`src/rtl/cc_mshr_replay_queue.sv`:
```
// rtl/cc_mshr_replay_queue.sv - parks loads/stores that hit a pending MSHR entry and replays them on deallocation
//
// Purpose: requests that collide with an in-flight MSHR entry wait here until
// the MSHR update stream deallocates that entry, then are handed back to
// cache controller stage 1 over a valid/ready handshake.
//
// Ports:
//   clk, reset (sync, active-high), enable (0 freezes all state)
//   park_*        : park request from stage 2; park_ready = a slot is FREE
//   mshr_update_* : snooped MSHR update stream; update_valid=0 is a deallocation
//   replay_*      : woken request presented to stage 1 (valid/ready)
//   occupancy     : number of non-FREE slots
//   stat_park_count, stat_max_wait : only when CC_REPLAY_STATS_EN is defined
//
// Optional feature macro: CC_REPLAY_STATS_EN

module cc_mshr_replay_queue #(
  parameter int QUEUE_DEPTH  = 8,
  parameter int MSHR_ENTRIES = 8,
  parameter int TAG_W        = 20,
  parameter int SET_W        = 6,
  localparam int THREAD_W    = (QUEUE_DEPTH > 1) ? $clog2(QUEUE_DEPTH) : 1,
  localparam int IDX_W       = (MSHR_ENTRIES > 1) ? $clog2(MSHR_ENTRIES) : 1,
  localparam int OCC_W       = $clog2(QUEUE_DEPTH) + 1
) (
  input  logic                clk,
  input  logic                reset,
  input  logic                enable,
  input  logic                park_valid,
  output logic                park_ready,
  input  logic [THREAD_W-1:0] park_thread,
  input  logic [TAG_W-1:0]    park_tag,
  input  logic [SET_W-1:0]    park_set,
  input  logic                park_is_store,
  input  logic [IDX_W-1:0]    park_mshr_index,
  input  logic                mshr_update_en,
  input  logic [IDX_W-1:0]    mshr_update_index,
  input  logic                mshr_update_valid,
  output logic                replay_valid,
  input  logic                replay_ready,
  output logic [THREAD_W-1:0] replay_thread,
  output logic [TAG_W-1:0]    replay_tag,
  output logic [SET_W-1:0]    replay_set,
  output logic                replay_is_store,
  output logic [OCC_W-1:0]    occupancy
`ifdef CC_REPLAY_STATS_EN
  ,
  output logic [31:0]         stat_park_count,
  output logic [15:0]         stat_max_wait
`endif
);

  typedef enum logic [1:0] {S_FREE, S_WAIT, S_READY} slot_state_e;

  slot_state_e state_q [QUEUE_DEPTH];
  slot_state_e state_d [QUEUE_DEPTH];
  logic [QUEUE_DEPTH-1:0][THREAD_W-1:0] thread_q, thread_d;
  logic [QUEUE_DEPTH-1:0][TAG_W-1:0]    tag_q, tag_d;
  logic [QUEUE_DEPTH-1:0][SET_W-1:0]    set_q, set_d;
  logic [QUEUE_DEPTH-1:0]               store_q, store_d;
  logic [QUEUE_DEPTH-1:0][IDX_W-1:0]    midx_q, midx_d;
  logic                                 sel_lock_q, sel_lock_d;
  logic [THREAD_W-1:0]                  sel_idx_q, sel_idx_d;
  logic [OCC_W-1:0]                     occ_q, occ_d;

  logic                free_found, ready_found, thread_busy;
  logic [THREAD_W-1:0] free_idx, ready_idx, sel_idx;
  logic                park_fire, replay_fire, dealloc;

  always_comb begin
    free_found  = 1'b0;
    free_idx    = '0;
    ready_found = 1'b0;
    ready_idx   = '0;
    thread_busy = 1'b0;
    for (int i = 0; i < QUEUE_DEPTH; i++) begin
      if (!free_found && state_q[i] == S_FREE) begin
        free_found = 1'b1;
        free_idx   = THREAD_W'(i);
      end
      if (!ready_found && state_q[i] == S_READY) begin
        ready_found = 1'b1;
        ready_idx   = THREAD_W'(i);
      end
      if (state_q[i] != S_FREE && thread_q[i] == park_thread) thread_busy = 1'b1;
    end

    // A presented-but-stalled request keeps its slot selected so a lower
    // slot waking later cannot change the outputs under the consumer.
    sel_idx = sel_lock_q ? sel_idx_q : ready_idx;

    park_ready      = enable & free_found;
    replay_valid    = enable & ready_found;
    replay_thread   = ready_found ? thread_q[sel_idx] : '0;
    replay_tag      = ready_found ? tag_q[sel_idx]    : '0;
    replay_set      = ready_found ? set_q[sel_idx]    : '0;
    replay_is_store = ready_found ? store_q[sel_idx]  : 1'b0;

    park_fire   = park_valid & park_ready;
    replay_fire = replay_valid & replay_ready;
    dealloc     = mshr_update_en & ~mshr_update_valid & enable;

    state_d  = state_q;
    thread_d = thread_q;
    tag_d    = tag_q;
    set_d    = set_q;
    store_d  = store_q;
    midx_d   = midx_q;

    for (int i = 0; i < QUEUE_DEPTH; i++) begin
      if (dealloc && state_q[i] == S_WAIT && midx_q[i] == mshr_update_index)
        state_d[i] = S_READY;
    end
    if (replay_fire) state_d[sel_idx] = S_FREE;
    // free_idx is FREE in registered state, so it never aliases sel_idx.
    if (park_fire) begin
      state_d[free_idx]  = (dealloc && park_mshr_index == mshr_update_index) ? S_READY : S_WAIT;
      thread_d[free_idx] = park_thread;
      tag_d[free_idx]    = park_tag;
      set_d[free_idx]    = park_set;
      store_d[free_idx]  = park_is_store;
      midx_d[free_idx]   = park_mshr_index;
    end

    sel_lock_d = sel_lock_q;
    sel_idx_d  = sel_idx_q;
    if (replay_fire) begin
      sel_lock_d = 1'b0;
    end else if (replay_valid) begin
      sel_lock_d = 1'b1;
      sel_idx_d  = sel_idx;
    end

    occ_d = occ_q + OCC_W'(park_fire) - OCC_W'(replay_fire);
  end

  always_ff @(posedge clk) begin
    if (reset) begin
      for (int i = 0; i < QUEUE_DEPTH; i++) state_q[i] <= S_FREE;
      thread_q   <= '0;
      tag_q      <= '0;
      set_q      <= '0;
      store_q    <= '0;
      midx_q     <= '0;
      sel_lock_q <= 1'b0;
      sel_idx_q  <= '0;
      occ_q      <= '0;
    end else begin
      for (int i = 0; i < QUEUE_DEPTH; i++) state_q[i] <= state_d[i];
      thread_q   <= thread_d;
      tag_q      <= tag_d;
      set_q      <= set_d;
      store_q    <= store_d;
      midx_q     <= midx_d;
      sel_lock_q <= sel_lock_d;
      sel_idx_q  <= sel_idx_d;
      occ_q      <= occ_d;
    end
  end

  assign occupancy = occ_q;

  always_ff @(posedge clk) begin
    if (!reset && enable && park_valid) begin
      assert (free_found) else $error("park while park_ready=0");
      assert (!thread_busy) else $error("park from thread %0d already parked", park_thread);
    end
  end

`ifdef CC_REPLAY_STATS_EN
  logic [QUEUE_DEPTH-1:0][15:0] wait_cnt_q, wait_cnt_d;
  logic [31:0]                  park_cnt_q, park_cnt_d;
  logic [15:0]                  max_wait_q, max_wait_d;

  always_comb begin
    wait_cnt_d = wait_cnt_q;
    park_cnt_d = park_cnt_q;
    max_wait_d = max_wait_q;
    for (int i = 0; i < QUEUE_DEPTH; i++) begin
      if (enable && state_q[i] == S_WAIT && wait_cnt_q[i] != 16'hFFFF)
        wait_cnt_d[i] = wait_cnt_q[i] + 16'd1;
      if (wait_cnt_d[i] > max_wait_d) max_wait_d = wait_cnt_d[i];
    end
    if (park_fire) begin
      wait_cnt_d[free_idx] = '0;
      if (park_cnt_q != 32'hFFFF_FFFF) park_cnt_d = park_cnt_q + 32'd1;
    end
  end

  always_ff @(posedge clk) begin
    if (reset) begin
      wait_cnt_q <= '0;
      park_cnt_q <= '0;
      max_wait_q <= '0;
    end else begin
      wait_cnt_q <= wait_cnt_d;
      park_cnt_q <= park_cnt_d;
      max_wait_q <= max_wait_d;
    end
  end

  assign stat_park_count = park_cnt_q;
  assign stat_max_wait   = max_wait_q;
`endif

endmodule

```
`config.mk`:
```
export PLATFORM = asap7
export DESIGN_NAME = cc_mshr_replay_queue
export DESIGN_NICKNAME = d
export VERILOG_FILES = /design/src/rtl/cc_mshr_replay_queue.sv
export SDC_FILE = /design/constraint.sdc
export NUM_CORES = 1
export LEC_CHECK = 0
export BUFFER_PORTS_ARGS = -buffer_cell BUFx4_ASAP7_75t_R
export CORE_MARGIN = 1
export CORE_UTILIZATION = 65
export CORNER = BC
export DETAILED_ROUTE_END_ITERATION = 12
export PLACE_DENSITY = 0.83
export SYNTH_ARGS = -nofsm -noshare
export SYNTH_HDL_FRONTEND = slang
export SYNTH_SLANG_ARGS = --single-unit
```
`constraint.sdc`:
```
# times in ps, capacitances in fF
create_clock -name clk -period 480 [get_ports clk]
set_input_delay 24 -clock clk [delete_from_list [all_inputs] [get_ports clk]]
set_output_delay 24 -clock clk [all_outputs]
set_load 2 [all_outputs]
```
[Word level (Yosys, flattened, before mapping)]
Cells that the tools add are included.
Storage, ports and cells
  register bits after elaboration: 288
  word-level logic and storage cells: 220
  input bits: 43
  output and inout port bits: 36
Cells by class
  muxes and demuxes: 72
  bitwise operators: 12
  add/sub/neg operators: 2
  equal/unequal tests: 25
  $lt $le $gt $ge: 7
  reduce and logical (&&, ||, !) cells: 58
Operators by type and width (count)
  $bwmux 160: 1
  $bmux 20 s3: 1
  $demux 20 s3: 1
  $mux 20: 3
  $bwmux 24: 2
  $bwmux 48: 1
  $mux 3: 16
  $logic_and 1x1->1: 34
  $mux 16: 2
  $eq 3x3->1: 9
  $mux 2: 11
  $mux 1: 21
  $bmux 6 s3: 1
  $demux 6 s3: 1
  $mux 6: 3
  $and 16x16->16: 1
  $bwmux 16: 1
  $eq 2x1->1 const B: 8
  $eq 2x2->1 const B: 8
  $logic_not 2->1: 8
  $not 16->16: 1
  $logic_not 1->1: 14
  $demux 2 s3: 2
  $bmux 3 s3: 1
  15 further kinds: 25

[Depth between registers and ports, before layout]
Gate-level depths: netlist (run 1).
  depth after elaboration: 34
  mapped depth: 11

[Worst setup path after synthesis (run 1)]
OpenSTA, ideal clock, no wires.
  path kind: reg2reg
  start: reg state_q[1] (netlist name)
  end: reg occ_q[2], in the netlist occupancy[2]
  data required time: 465.0 ps
  setup slack: 187.3 ps
  data arrival time: 277.7 ps
  path buffers: 1
  stages on the path, launching flop included: 12
  cells stage by stage: DFFHQNx1 > INVx1 > AO22x1 > OR4x1 > AND3x1 > BUFx2 > XNOR2x2 > OR2x2 > FAx1 > XNOR2x2 > XNOR2x2 > AND2x2
Between the ends
  cells in the longest elaborated chain, start to end: 7
Ends and longest elaborated chain
  from (decl): RTL line 55  | slot_state_e state_q [QUEUE_DEPTH];
  $logic_not 2->1: RTL line 77  | if (!free_found && state_q[i] == S_FREE) begin
  $logic_and 1x1->1: RTL line 77
  $mux 1: RTL line 77
  $and 1x1->1: RTL line 92  | park_ready = enable & free_found;
  $and 1x1->1: RTL line 99  | park_fire = park_valid & park_ready;
  $add 4x1->4: RTL line 134  | occ_d = occ_q + OCC_W'(park_fire) - OCC_W'(replay_fire);
  $sub 4x1->4 (*): RTL line 134
  to (signal assigned): RTL line 147  | occ_q <= '0;
  to (signal assigned): RTL line 157  | occ_q <= occ_d;
  to (decl): RTL line 64  | logic [OCC_W-1:0] occ_q, occ_d;
Mark *: on every way between the ends. The rest lies on a longest branch, timed or not.
A chain may end at the register's enable or synchronous reset.

[Worst setup path in the final report (run 1)]
  start: reg state_q[1] (netlist name)
  end: out replay_set[4]
Between the ends
  cells in the longest elaborated chain, start to end: 7
Ends and longest elaborated chain
  $eq 2x2->1 (*): RTL line 81  | if (!ready_found && state_q[i] == S_READY) begin
  $logic_and 1x1->1 (*): RTL line 81
  $mux 3: RTL line 81
  $mux 3: RTL line 90  | sel_idx = sel_lock_q ? sel_idx_q : ready_idx;
  $bmux 6 s3: RTL line 96  | replay_set = ready_found ? set_q[sel_idx] : '0;
  $mux 6 (implied by the code): RTL line 96
  $mux 6 (*): RTL line 96
  to (decl): RTL line 43  | output logic [SET_W-1:0] replay_set,
Mark *: on every way between the ends. The rest lies on a longest branch, timed or not. The select of a mux whose other input is x is not followed.

==> reports/metrics.cfg, run 1 <==
[route]
vias=16842
drt_first_iter_violations=487
drc_errors=0
viasPerCell=8.41
drtAntennaViolNets=0
drt_first_pass_iters=4
wl_per_cell_microns=2.40
finalWirelength_microns=4810

[floorplanning]
die_x_microns=20.7
initial_core_util=0.654
design.core.area_sq_um=348
ioPinCount=79
rows=69
design.die.area_sq_um=429
die_h_microns=20.7

[logic_synthesis]
ys_warn_count=1
yosysMostFrequentCell=OA211x2
syn_nets=1856
yosys.area.top_type=DFFHQNx1
ys.flop_type=DFFHQNx1
ys_seq_area_frac=0.369
yosysTopAreaCellShare=0.369
syn_area_sq_um=228
synth-async-reset-ratio=0
avgSynthCellArea_sq_um=0.126
ys_types=42
synth_cells=1812
synth.area.top_cells=DFFHQNx1 37%, OA211x2 20%, NAND2x1 8.5%
yosys-top-cells-count=395 x OA211x2, 288 x DFFHQNx1, 264 x INVx1
synth-seq-cells=288

[power]
leakage_uw=0.169
p_int_uw=1410
comb_power_share=0.083
power.share.clock=0.405
switchingPower_uw=411
p_sw_frac=0.225
vdd_drop_max_uv=3310
sequentialPowerShare=0.512
p_per_area_nw_per_um2=7600

[run_status]
outcome=finished clean

[min_path]
hold_class=input pin to flip-flop
hold_path_depth=4
worstHoldEndpoint=sel_idx_q[2]
holdCritStartpoint=replay_ready

[setup_path]
cp.arrival_ps=420
worstPathCellList=INVx1 -> AO22x1 -> OA211x2 -> AOI21x1 -> BUFx3 -> NOR2x2 -> OA211x2 -> OA31x2 -> BUFx4
crit_path_start_kind=flip-flop
path_buf_inv=3
cp_slowest_cell=NOR2x2
critPathMostFrequentCell=OA211x2
critPathTopFamily=compound AO/OA/AOI/OAI gates
worst-r2r-cell-count=7
rr_startpoint=state_q[8]
crit_path_end_kind=output pin
ff2ff_setup_slack_ps=135
path_depth=9
cp_data_required_time_ps=456
reg2reg_to=store_q[7]
crit_type=flip-flop to output pin
path_max_fanout=65
slowest_delay_ps=62

[clock_network]
clockRootBuffer=BUFx4
cts_tree=built
clockBufferDepth=3
numCtsBuffers=34
clock_latency_ps=72
clk_pin_slew_ps=13
h-tree-depth=2
cts_sinks=288

[sta]
min_period_ps=444
finalHoldViolCount=0
fmax_ghz=2.25
slew_headroom=0.355
rsz0062_at_grt=false
worst_pin_slew_ps=206
drv_slew=0
setup_tns_ps=0
finClkSkew_ps=5.21
fin_crit_sh=0.926
setup_violations=0

[placed_design]
dpl_cell_area_sq_um=227
place_congestion=0.587
numPortBuffers=78
hpwl_microns=2740

[global_route]
grt_pass1_vias=15123
grt_overflow=0
grt_pass1_wl_microns=7590
grt_max_degree=125
grt_usage=0.133

[final_layout]
drive_gt1_frac=0.403
area_growth_pct=5.54
final_net_count=1885
n_antenna_cell=0
fillers=1732
fin_area_sq_um=240
postLayoutCoreUtil=0.690

[flow_run]
maxCapViolations=0

==> cell type report <==
type / count / area, sq um / area share
multi-input cells: 1074 / 116 / 0.484
flip-flops and latches: 288 / 84.0 / 0.350
repair buffers: 174 / 15.9 / 0.0663
inverters: 269 / 11.9 / 0.0494
clock buffers: 57 / 8.09 / 0.0337
well taps: 138 / 4.02 / 0.0168
clock inverters: 2 / 0.146 / 0.000607
==> registers in the layout, indices dropped and copies added, names as in the netlist <==
name        flops
tag_q         160
sel_idx_q       3
store_q         8
state_q        16
set_q          48
midx_q         24
sel_lock_q      1
occupancy       4
thread_q       24
==> placed cells by master (no fill, tap or decap), types with 9 or more instances in the layout <==
master and n:
BUFx8 29, BUFx2 84, BUFx3 16, INVx1 263
XOR2x2 15, AND2x2 10, AO22x1 15, OA31x2 30
NAND2x1 220, AO21x1 191, AOI21x1 21, AO22x2 23
AND3x1 9, DFFHQNx1 288, OA211x2 395, OR3x1 63
OR2x2 13, BUFx6f 10, BUFx4 83
==> per-stage QoR <==
step / power, uW / setup slack, ps / instances / hold WS, ps
finish: 1830 / 35.7 / 2002 / 1.83
global route: 1860 / 22.6 / 2002 / 1.77
CTS: 1820 / 41.1 / 2002 / 0.935
detailed placement: 1100 / 71.5 / 1873 / 42.7
global placement: 1100 / 79.3 / 1873 / 42.3
floorplan: 1070 / 187 / 1812 / 35.1
==> worst register-to-register path, stage by stage (launching register included) <==
cell and delay (ps):
DFFHQNx1 56, AO22x2 32, OR4x2 38, NAND3x2 29, OR4x2 59, BUFx6f 66
NAND2x1 33, OA211x2 28
==> worst max path at each step <==
stage | endpoint | startpoint | slack, ps
3_3_place_gp | replay_set[4] | state_q[1] | 79
3_5_place_dp | replay_set[4] | state_q[1] | 71
6_report | replay_set[4] | state_q[1] | 36
2_1_floorplan | occupancy[2] | state_q[1] | 187
4_1_cts | replay_set[4] | state_q[1] | 41
5_1_grt | replay_set[4] | state_q[1] | 23
==> cell families after synthesis <==
kind of cell	synth area share
xor+xnor	0.0155
compound gates	0.357
fa+ha+maj	0.000897
buf+inv	0.121
flops	0.369
simple gates	0.136
==> per-layer routing <==
metal | GRT usage | part of all wire | wire (microns) | vias up
M1 | - | - | - | 6382
M2 | 0.321 | 0.35 | 1700 | 9042
M3 | 0.274 | 0.49 | 2350 | 1283
M4 | 0.0278 | 0.13 | 643 | 127
M5 | 0.0232 | 0.024 | 115 | 5
M6 | 0 | 0 | 0 | 3
M7 | 0.00117 | 0.0010 | 5 | -
==> power groups by stage <==
| stage | Combinational (uW) | Sequential, uW | Clock (uW) |
|---|---|---|---|
| final | 151 | 935 | 740 |
| after global routing | 157 | 935 | 768 |
| after CTS | 150 | 935 | 739 |
| after detailed placement | 137 | 963 | 0 |
| after global placement | 136 | 963 | 0 |
| after floorplan | 107 | 962 | 0 |
==> timing repair <==
action	CTS	global route
setup buffers	0	0
hold endpoints to repair	281	0
hold buffers	70	0
endpoints found under the setup margin	9	0
gates resized for setup	1	0
Note: power is estimated with default switching activity, not from simulation.
==> inputs of run 2 (changes only) <==
--- a/config.mk
+++ b/config.mk
@@ -6,6 +6,7 @@
 export NUM_CORES = 1
 export LEC_CHECK = 0
 export BUFFER_PORTS_ARGS = -buffer_cell BUFx4_ASAP7_75t_R
+export CORE_ASPECT_RATIO = 1.75
 export CORE_MARGIN = 1
 export CORE_UTILIZATION = 65
 export CORNER = BC
==> run 2 against run 1 <==
Against the previous run: cell count is 1.1% higher; largest power group unchanged; combinational power hardly changed; critical path depth unchanged; highest routed layer is now M5.
==> reports/metrics.cfg, run 2 (same netlist as run 1, synthesis figures left out) <==
[run_status]
outcome=finished clean

[flow_run]
maxCapViolations=0  ; unchanged

[sta]
finClkSkew_ps=6.84  ; +1.63 ps
setup_tns_ps=0  ; unchanged
finalHoldViolCount=0  ; unchanged
fin_ws_ps=48.7  ; +13.0 ps
worst_pin_slew_ps=259  ; +53.0 ps
setup_violations=0  ; unchanged
fmax_ghz=2.32  ; +3.0%
slew_headroom=0.190  ; -0.166
drv_slew=0  ; unchanged
fin_crit_sh=0.899  ; -0.0271
min_period_ps=431  ; -13.0 ps
rsz0062_at_grt=false
hold_ws_ps=0.771  ; -1.05 ps

[setup_path]
rr_startpoint=state_q[8]
critPathTopFamily=compound AO/OA/AOI/OAI gates
cp_slowest_cell=DFFHQNx1
path_max_fanout=83  ; +28%
worstPathCellList=INVx2 -> AO22x2 -> OR5x1 -> AO21x2 -> BUFx3 -> AO21x1 -> OA211x2 -> OA31x2 -> BUFx4
reg2reg_to=set_q[9]
crit_path_end_kind=output pin
cp_data_required_time_ps=456  ; about the same
worst-r2r-cell-count=7  ; unchanged
cp.arrival_ps=407  ; -13 ps
crit_path_start_kind=flip-flop
slowest_delay_ps=55  ; -8 ps
crit_type=flip-flop to output pin
ff2ff_setup_slack_ps=130  ; -5 ps
path_buf_inv=3  ; unchanged

[clock_network]
clockBufferDepth=3  ; unchanged
ctsResizeCount=0  ; -1
clock_latency_ps=65  ; -6 ps
cts_tree=built
h-tree-depth=1  ; -1
numCtsBuffers=15  ; -56%
clockRootBuffer=BUFx8
clk_pin_slew_ps=16  ; +3 ps
cts_sinks=288  ; unchanged

[global_route]
grt_pass1_wl_microns=7540  ; -0.65%
grt_overflow=0  ; unchanged
grt_max_degree=125  ; unchanged
grt_pass1_vias=14934  ; -1.2%
grt_usage=0.133  ; -0.000318

[placed_design]
hpwl_microns=2870  ; +4.9%
dpl_cell_area_sq_um=228  ; +0.71%
dp_slack_ps=142  ; +70.5 ps
numPortBuffers=78  ; unchanged
place_congestion=0.558  ; -5.0%

[route]
drtAntennaViolNets=0  ; unchanged
drc_errors=0  ; unchanged
viasPerCell=8.31  ; -1.2%
drt_first_pass_iters=4  ; unchanged
wl_per_cell_microns=2.42  ; +0.64%
drt_first_iter_violations=488  ; +0.21%
finalWirelength_microns=4890  ; +1.7%
wl_m3_microns=2710  ; +15%
vias=16820  ; -0.13%
wl_m2_microns=1590  ; -6.3%
wl_m4_microns=475  ; -26%

[final_layout]
n_antenna_cell=0  ; unchanged
largestRegisters=tag_q x160, set_q x48
fillers=1754  ; +1.3%
largest_reg_flops=160  ; unchanged
postLayoutCoreUtil=0.694  ; +0.00383
final_cell_mix=395 x OA211x2, 288 x DFFHQNx1, 263 x INVx1, 220 x NAND2x1, 191 x AO21x1
drive_gt1_frac=0.396  ; -0.00767
final_net_count=1878  ; -0.37%
fin_area_sq_um=240  ; about the same
final_common_cell=OA211x2
largest_register=tag_q
area_growth_pct=5.58  ; about the same

[floorplanning]
die_h_microns=26.8  ; +29%
die_x_microns=16.1  ; -22%
rows=91  ; +32%
initial_core_util=0.657  ; +0.00339
design.core.area_sq_um=346  ; -0.52%
design.die.area_sq_um=432  ; +0.68%
ioPinCount=79  ; unchanged

[power]
leakage_uw=0.169  ; about the same
vdd_drop_max_uv=3610  ; +9.0%
p_per_area_nw_per_um2=7310  ; -3.8%

[min_path]
hold_class=input pin to flip-flop
hold_path_depth=3  ; -1
holdCritStartpoint=park_set[1]
worstHoldEndpoint=set_q[43]

## run 2: repair_timing
| action | in CTS | in global routing |
|---|---|---|
| hold buffers | 64 | 13 |
| setup buffers | 0 | 0 |
| endpoints found under the hold margin | 281 | 47 |
## run 2: area by class of cell
class | count | area [sq um] | area share
clock inverter | 1 | 0.102 | 0.000425
multi-input combinational | 1074 | 116 | 0.483
timing repair buffer | 186 | 16.8 | 0.0697
sequential | 288 | 84.0 | 0.349
clock buffer | 24 | 6.17 | 0.0257
inverter | 269 | 11.9 | 0.0494
tap | 182 | 5.31 | 0.0221
## run 2: worst max-delay path by stage
stage | cells past startpoint | endpoint | slack [ps] | start
after floorplan | 11 | occupancy[2] | 187 | state_q[1]
after global placement | 9 | replay_set[1] | 143 | state_q[15]
after detailed placement | 9 | replay_set[1] | 142 | state_q[15]
after CTS | 9 | replay_set[3] | 71 | state_q[15]
after global routing | 9 | replay_tag[17] | 55 | state_q[15]
final | 9 | replay_set[3] | 49 | state_q[15]
## run 2: metrics by stage
step           instances  total power, uW
4_1_cts             2011             1760
2_1_floorplan       1812             1070
5_1_grt             2024             1790
3_3_place_gp        1922             1100
3_5_place_dp        1922             1100
6_report            2024             1760
## run 2: routing by layer
layer,up-vias,global-route usage,share of wire
M6,0,0,0
M2,9257,0.276,0.32
M7,-,0,0
M5,0,0.0237,0.024
M4,116,0.0143,0.097
M3,1094,0.319,0.55
M1,6353,-,-
## run 2: power by group
group,total [uW],internal [uW],switching [uW]
sequential,931,922,9.19
clock,673,359,314
combinational,152,78.2,73.9
## run 2: worst register-to-register path: cells and delay by family (launching register included)
| family | cells | stage delay [ps] |
|---|---|---|
| compound gates | 2 | 69 |
| buf+inv | 2 | 68 |
| simple gates | 3 | 148 |
| flops | 1 | 55 |
==> inputs of run 3 (changes only) <==
--- a/config.mk
+++ b/config.mk
@@ -7,7 +7,7 @@
 export LEC_CHECK = 0
 export BUFFER_PORTS_ARGS = -buffer_cell BUFx4_ASAP7_75t_R
 export CORE_ASPECT_RATIO = 1.75
-export CORE_MARGIN = 1
+export CORE_MARGIN = 2
 export CORE_UTILIZATION = 65
 export CORNER = BC
 export DETAILED_ROUTE_END_ITERATION = 12
==> constraint.sdc (replaced) <==
# times in ps, capacitances in fF
create_clock -name clk -period 480 [get_ports clk]
set_input_delay 96 -clock clk [delete_from_list [all_inputs] [get_ports clk]]
set_output_delay 96 -clock clk [all_outputs]
set_load 2 [all_outputs]
==> run 3 against run 2 <==
Against the previous run: critical endpoint is now replay_tag[17]; clock skew is 0.086 ps lower; via count is 2.3% lower; largest power group unchanged; critical path depth stayed put; the run now ends with negative setup slack unresolved; setup slack worse by 56 ps; die area is 21% higher; highest routed layer unchanged.
==> reports/metrics.cfg, run 3 (same netlist as run 1, synthesis figures left out) <==
[power]
p_total_uw=1710  ; -2.5%
switchingPower_uw=392  ; -1.3%
comb_power_share=0.081  ; -0.006
p_sw_frac=0.229  ; +0.00291
sequentialPowerShare=0.544  ; +0.014
power.share.clock=0.375  ; -0.008
vdd_drop_max_uv=3930  ; +8.8%
p_per_area_nw_per_um2=7290  ; -0.28%
p_int_uw=1320  ; -2.9%
leakage_uw=0.166  ; -1.7%

[clock_network]
postCtsSetupBuffers=0  ; unchanged
h-tree-depth=1  ; unchanged
ctsResizeCount=0  ; unchanged
cts_sinks=288  ; unchanged
cts_tree=built
clockBufferDepth=3  ; unchanged
numCtsBuffers=15  ; unchanged
clk_pin_slew_ps=16  ; about the same
clock_latency_ps=65  ; about the same
cts_hold_buf=0  ; -100%
clockRootBuffer=BUFx8

[flow_run]
maxCapViolations=0  ; unchanged

[sta]
fin_crit_sh=1.02  ; +0.117
finClkSkew_ps=6.75  ; -0.0865 ps
setup_violations=10  ; +10
fin_ws_ps=-7.23  ; -55.9 ps
worst_pin_slew_ps=204  ; -54.8 ps
min_period_ps=487  ; +55.9 ps
hold_ws_ps=42.9  ; +42.1 ps
rsz0062_at_grt=false
drv_slew=0  ; unchanged
fmax_ghz=2.05  ; -11%
finalHoldViolCount=0  ; unchanged
slew_headroom=0.361  ; +0.171
setup_tns_ps=-41.0  ; -41.0 ps

[final_layout]
largest_register=tag_q
area_growth_pct=3.19
fin_cells=1951  ; -3.6%
final_net_count=1807  ; -3.8%
final_cell_mix=395 x OA211x2, 288 x DFFHQNx1, 263 x INVx1, 220 x NAND2x1, 191 x AO21x1
drive_gt1_frac=0.371  ; -0.0249
largestRegisters=tag_q x160, set_q x48
largest_reg_flops=160  ; unchanged
final_common_cell=OA211x2
n_antenna_cell=0  ; unchanged

[setup_path]
cp_data_required_time_ps=384  ; -72 ps
crit_path_start_kind=flip-flop
crit_path_end_kind=output pin
cp.arrival_ps=391  ; -16 ps
path_max_fanout=124  ; +49%
crit_type=flip-flop to output pin

[route]
wl_per_cell_microns=2.51  ; +4.0%
drt_first_iter_violations=554  ; +14%
drt_first_pass_iters=5  ; +1
drtAntennaViolNets=0  ; unchanged
drc_errors=0  ; unchanged
viasPerCell=8.42  ; +1.3%
vias=16430  ; -2.3%
finalWirelength_microns=4910  ; +0.27%

[floorplanning]
ioPinCount=79  ; unchanged
die_x_microns=18.1  ; +12%
initial_core_util=0.660  ; +0.00253
design.core.area_sq_um=345  ; -0.38%
rows=91  ; unchanged
die_h_microns=28.8  ; +7.5%
design.die.area_sq_um=522  ; +21%

[global_route]
grt_usage=0.110  ; -0.0228
grt_overflow=0  ; unchanged
grt_pass1_vias=14858  ; -0.51%
grt_max_degree=125  ; unchanged
grt_pass1_wl_microns=7610  ; +0.84%

[min_path]
hold_class=flip-flop to flip-flop

[placed_design]
place_inst=1928  ; +0.31%
numPortBuffers=78  ; unchanged
hpwl_microns=2960  ; +3.2%
place_congestion=0.569  ; +2.1%

[run_status]
outcome=complete, but fails checks
violations=negative setup slack

[run 3: changes by cell type in the layout (fill, tap and decap cells not counted), moves of 2 or more]
cell / change
INVx3: +2
BUFx12: -4
BUFx2: -76
BUFx3: +4
[run 3: power groups by stage]
stage                     registers (uW)  clock network, uW  logic (uW)
after floorplan                      962                  0         107
after global placement               963                  0         136
after detailed placement             963                  0         137
after CTS                            933                643         138
after global routing                 931                666         144
final                                931                642         139
[run 3: area by class of cell]
cell class / count / area (sq um)
Timing Repair Buffer: 115 / 11.8
Sequential cell: 288 / 84.0
Inverter: 269 / 11.9
Multi-Input combinational cell: 1074 / 116
Clock buffer: 21 / 5.63
Tap cell: 182 / 5.31
Clock inverter: 2 / 0.146
Fill cell: 1800 / 110
[run 3: stage by stage]
stage | instance area [sq um] | utilization | setup WS (ps)
3_3_place_gp | 229 | 0.664 | 84.7
4_1_cts | 235 | 0.681 | 11.7
6_report | 235 | 0.681 | -7.23
3_5_place_dp | 229 | 0.664 | 81.0
5_1_grt | 235 | 0.681 | 1.98
2_1_floorplan | 228 | - | 151
[run 3: per-layer routing]
metal,routed length [microns],part of all wire,track usage
M2,1580,0.32,0.233
M7,0,0,0
M6,0,0,0
M3,2670,0.54,0.255
M5,123,0.025,0.0192
M4,528,0.11,0.0169
[run 3: final timing paths]
path	from	to	slack (ps)	depth (start not counted)
setup / recovery	state_q[15]	replay_tag[17]	-7	9
hold / removal	sel_idx_q[2]	sel_idx_q[2]	43	1
setup reg to reg	state_q[8]	tag_q[90]	139	8
hold reg to reg	sel_idx_q[2]	sel_idx_q[2]	43	1
[run 3: worst max-delay path, stage by stage (launching register included)]
cell	delay, ps
DFFHQNx1	54
INVx2	11
AO22x2	21
OR5x1	36
AO21x2	23
BUFx8	34
AO21x1	37
OA211x2	28
OA31x2	17
BUFx4	20
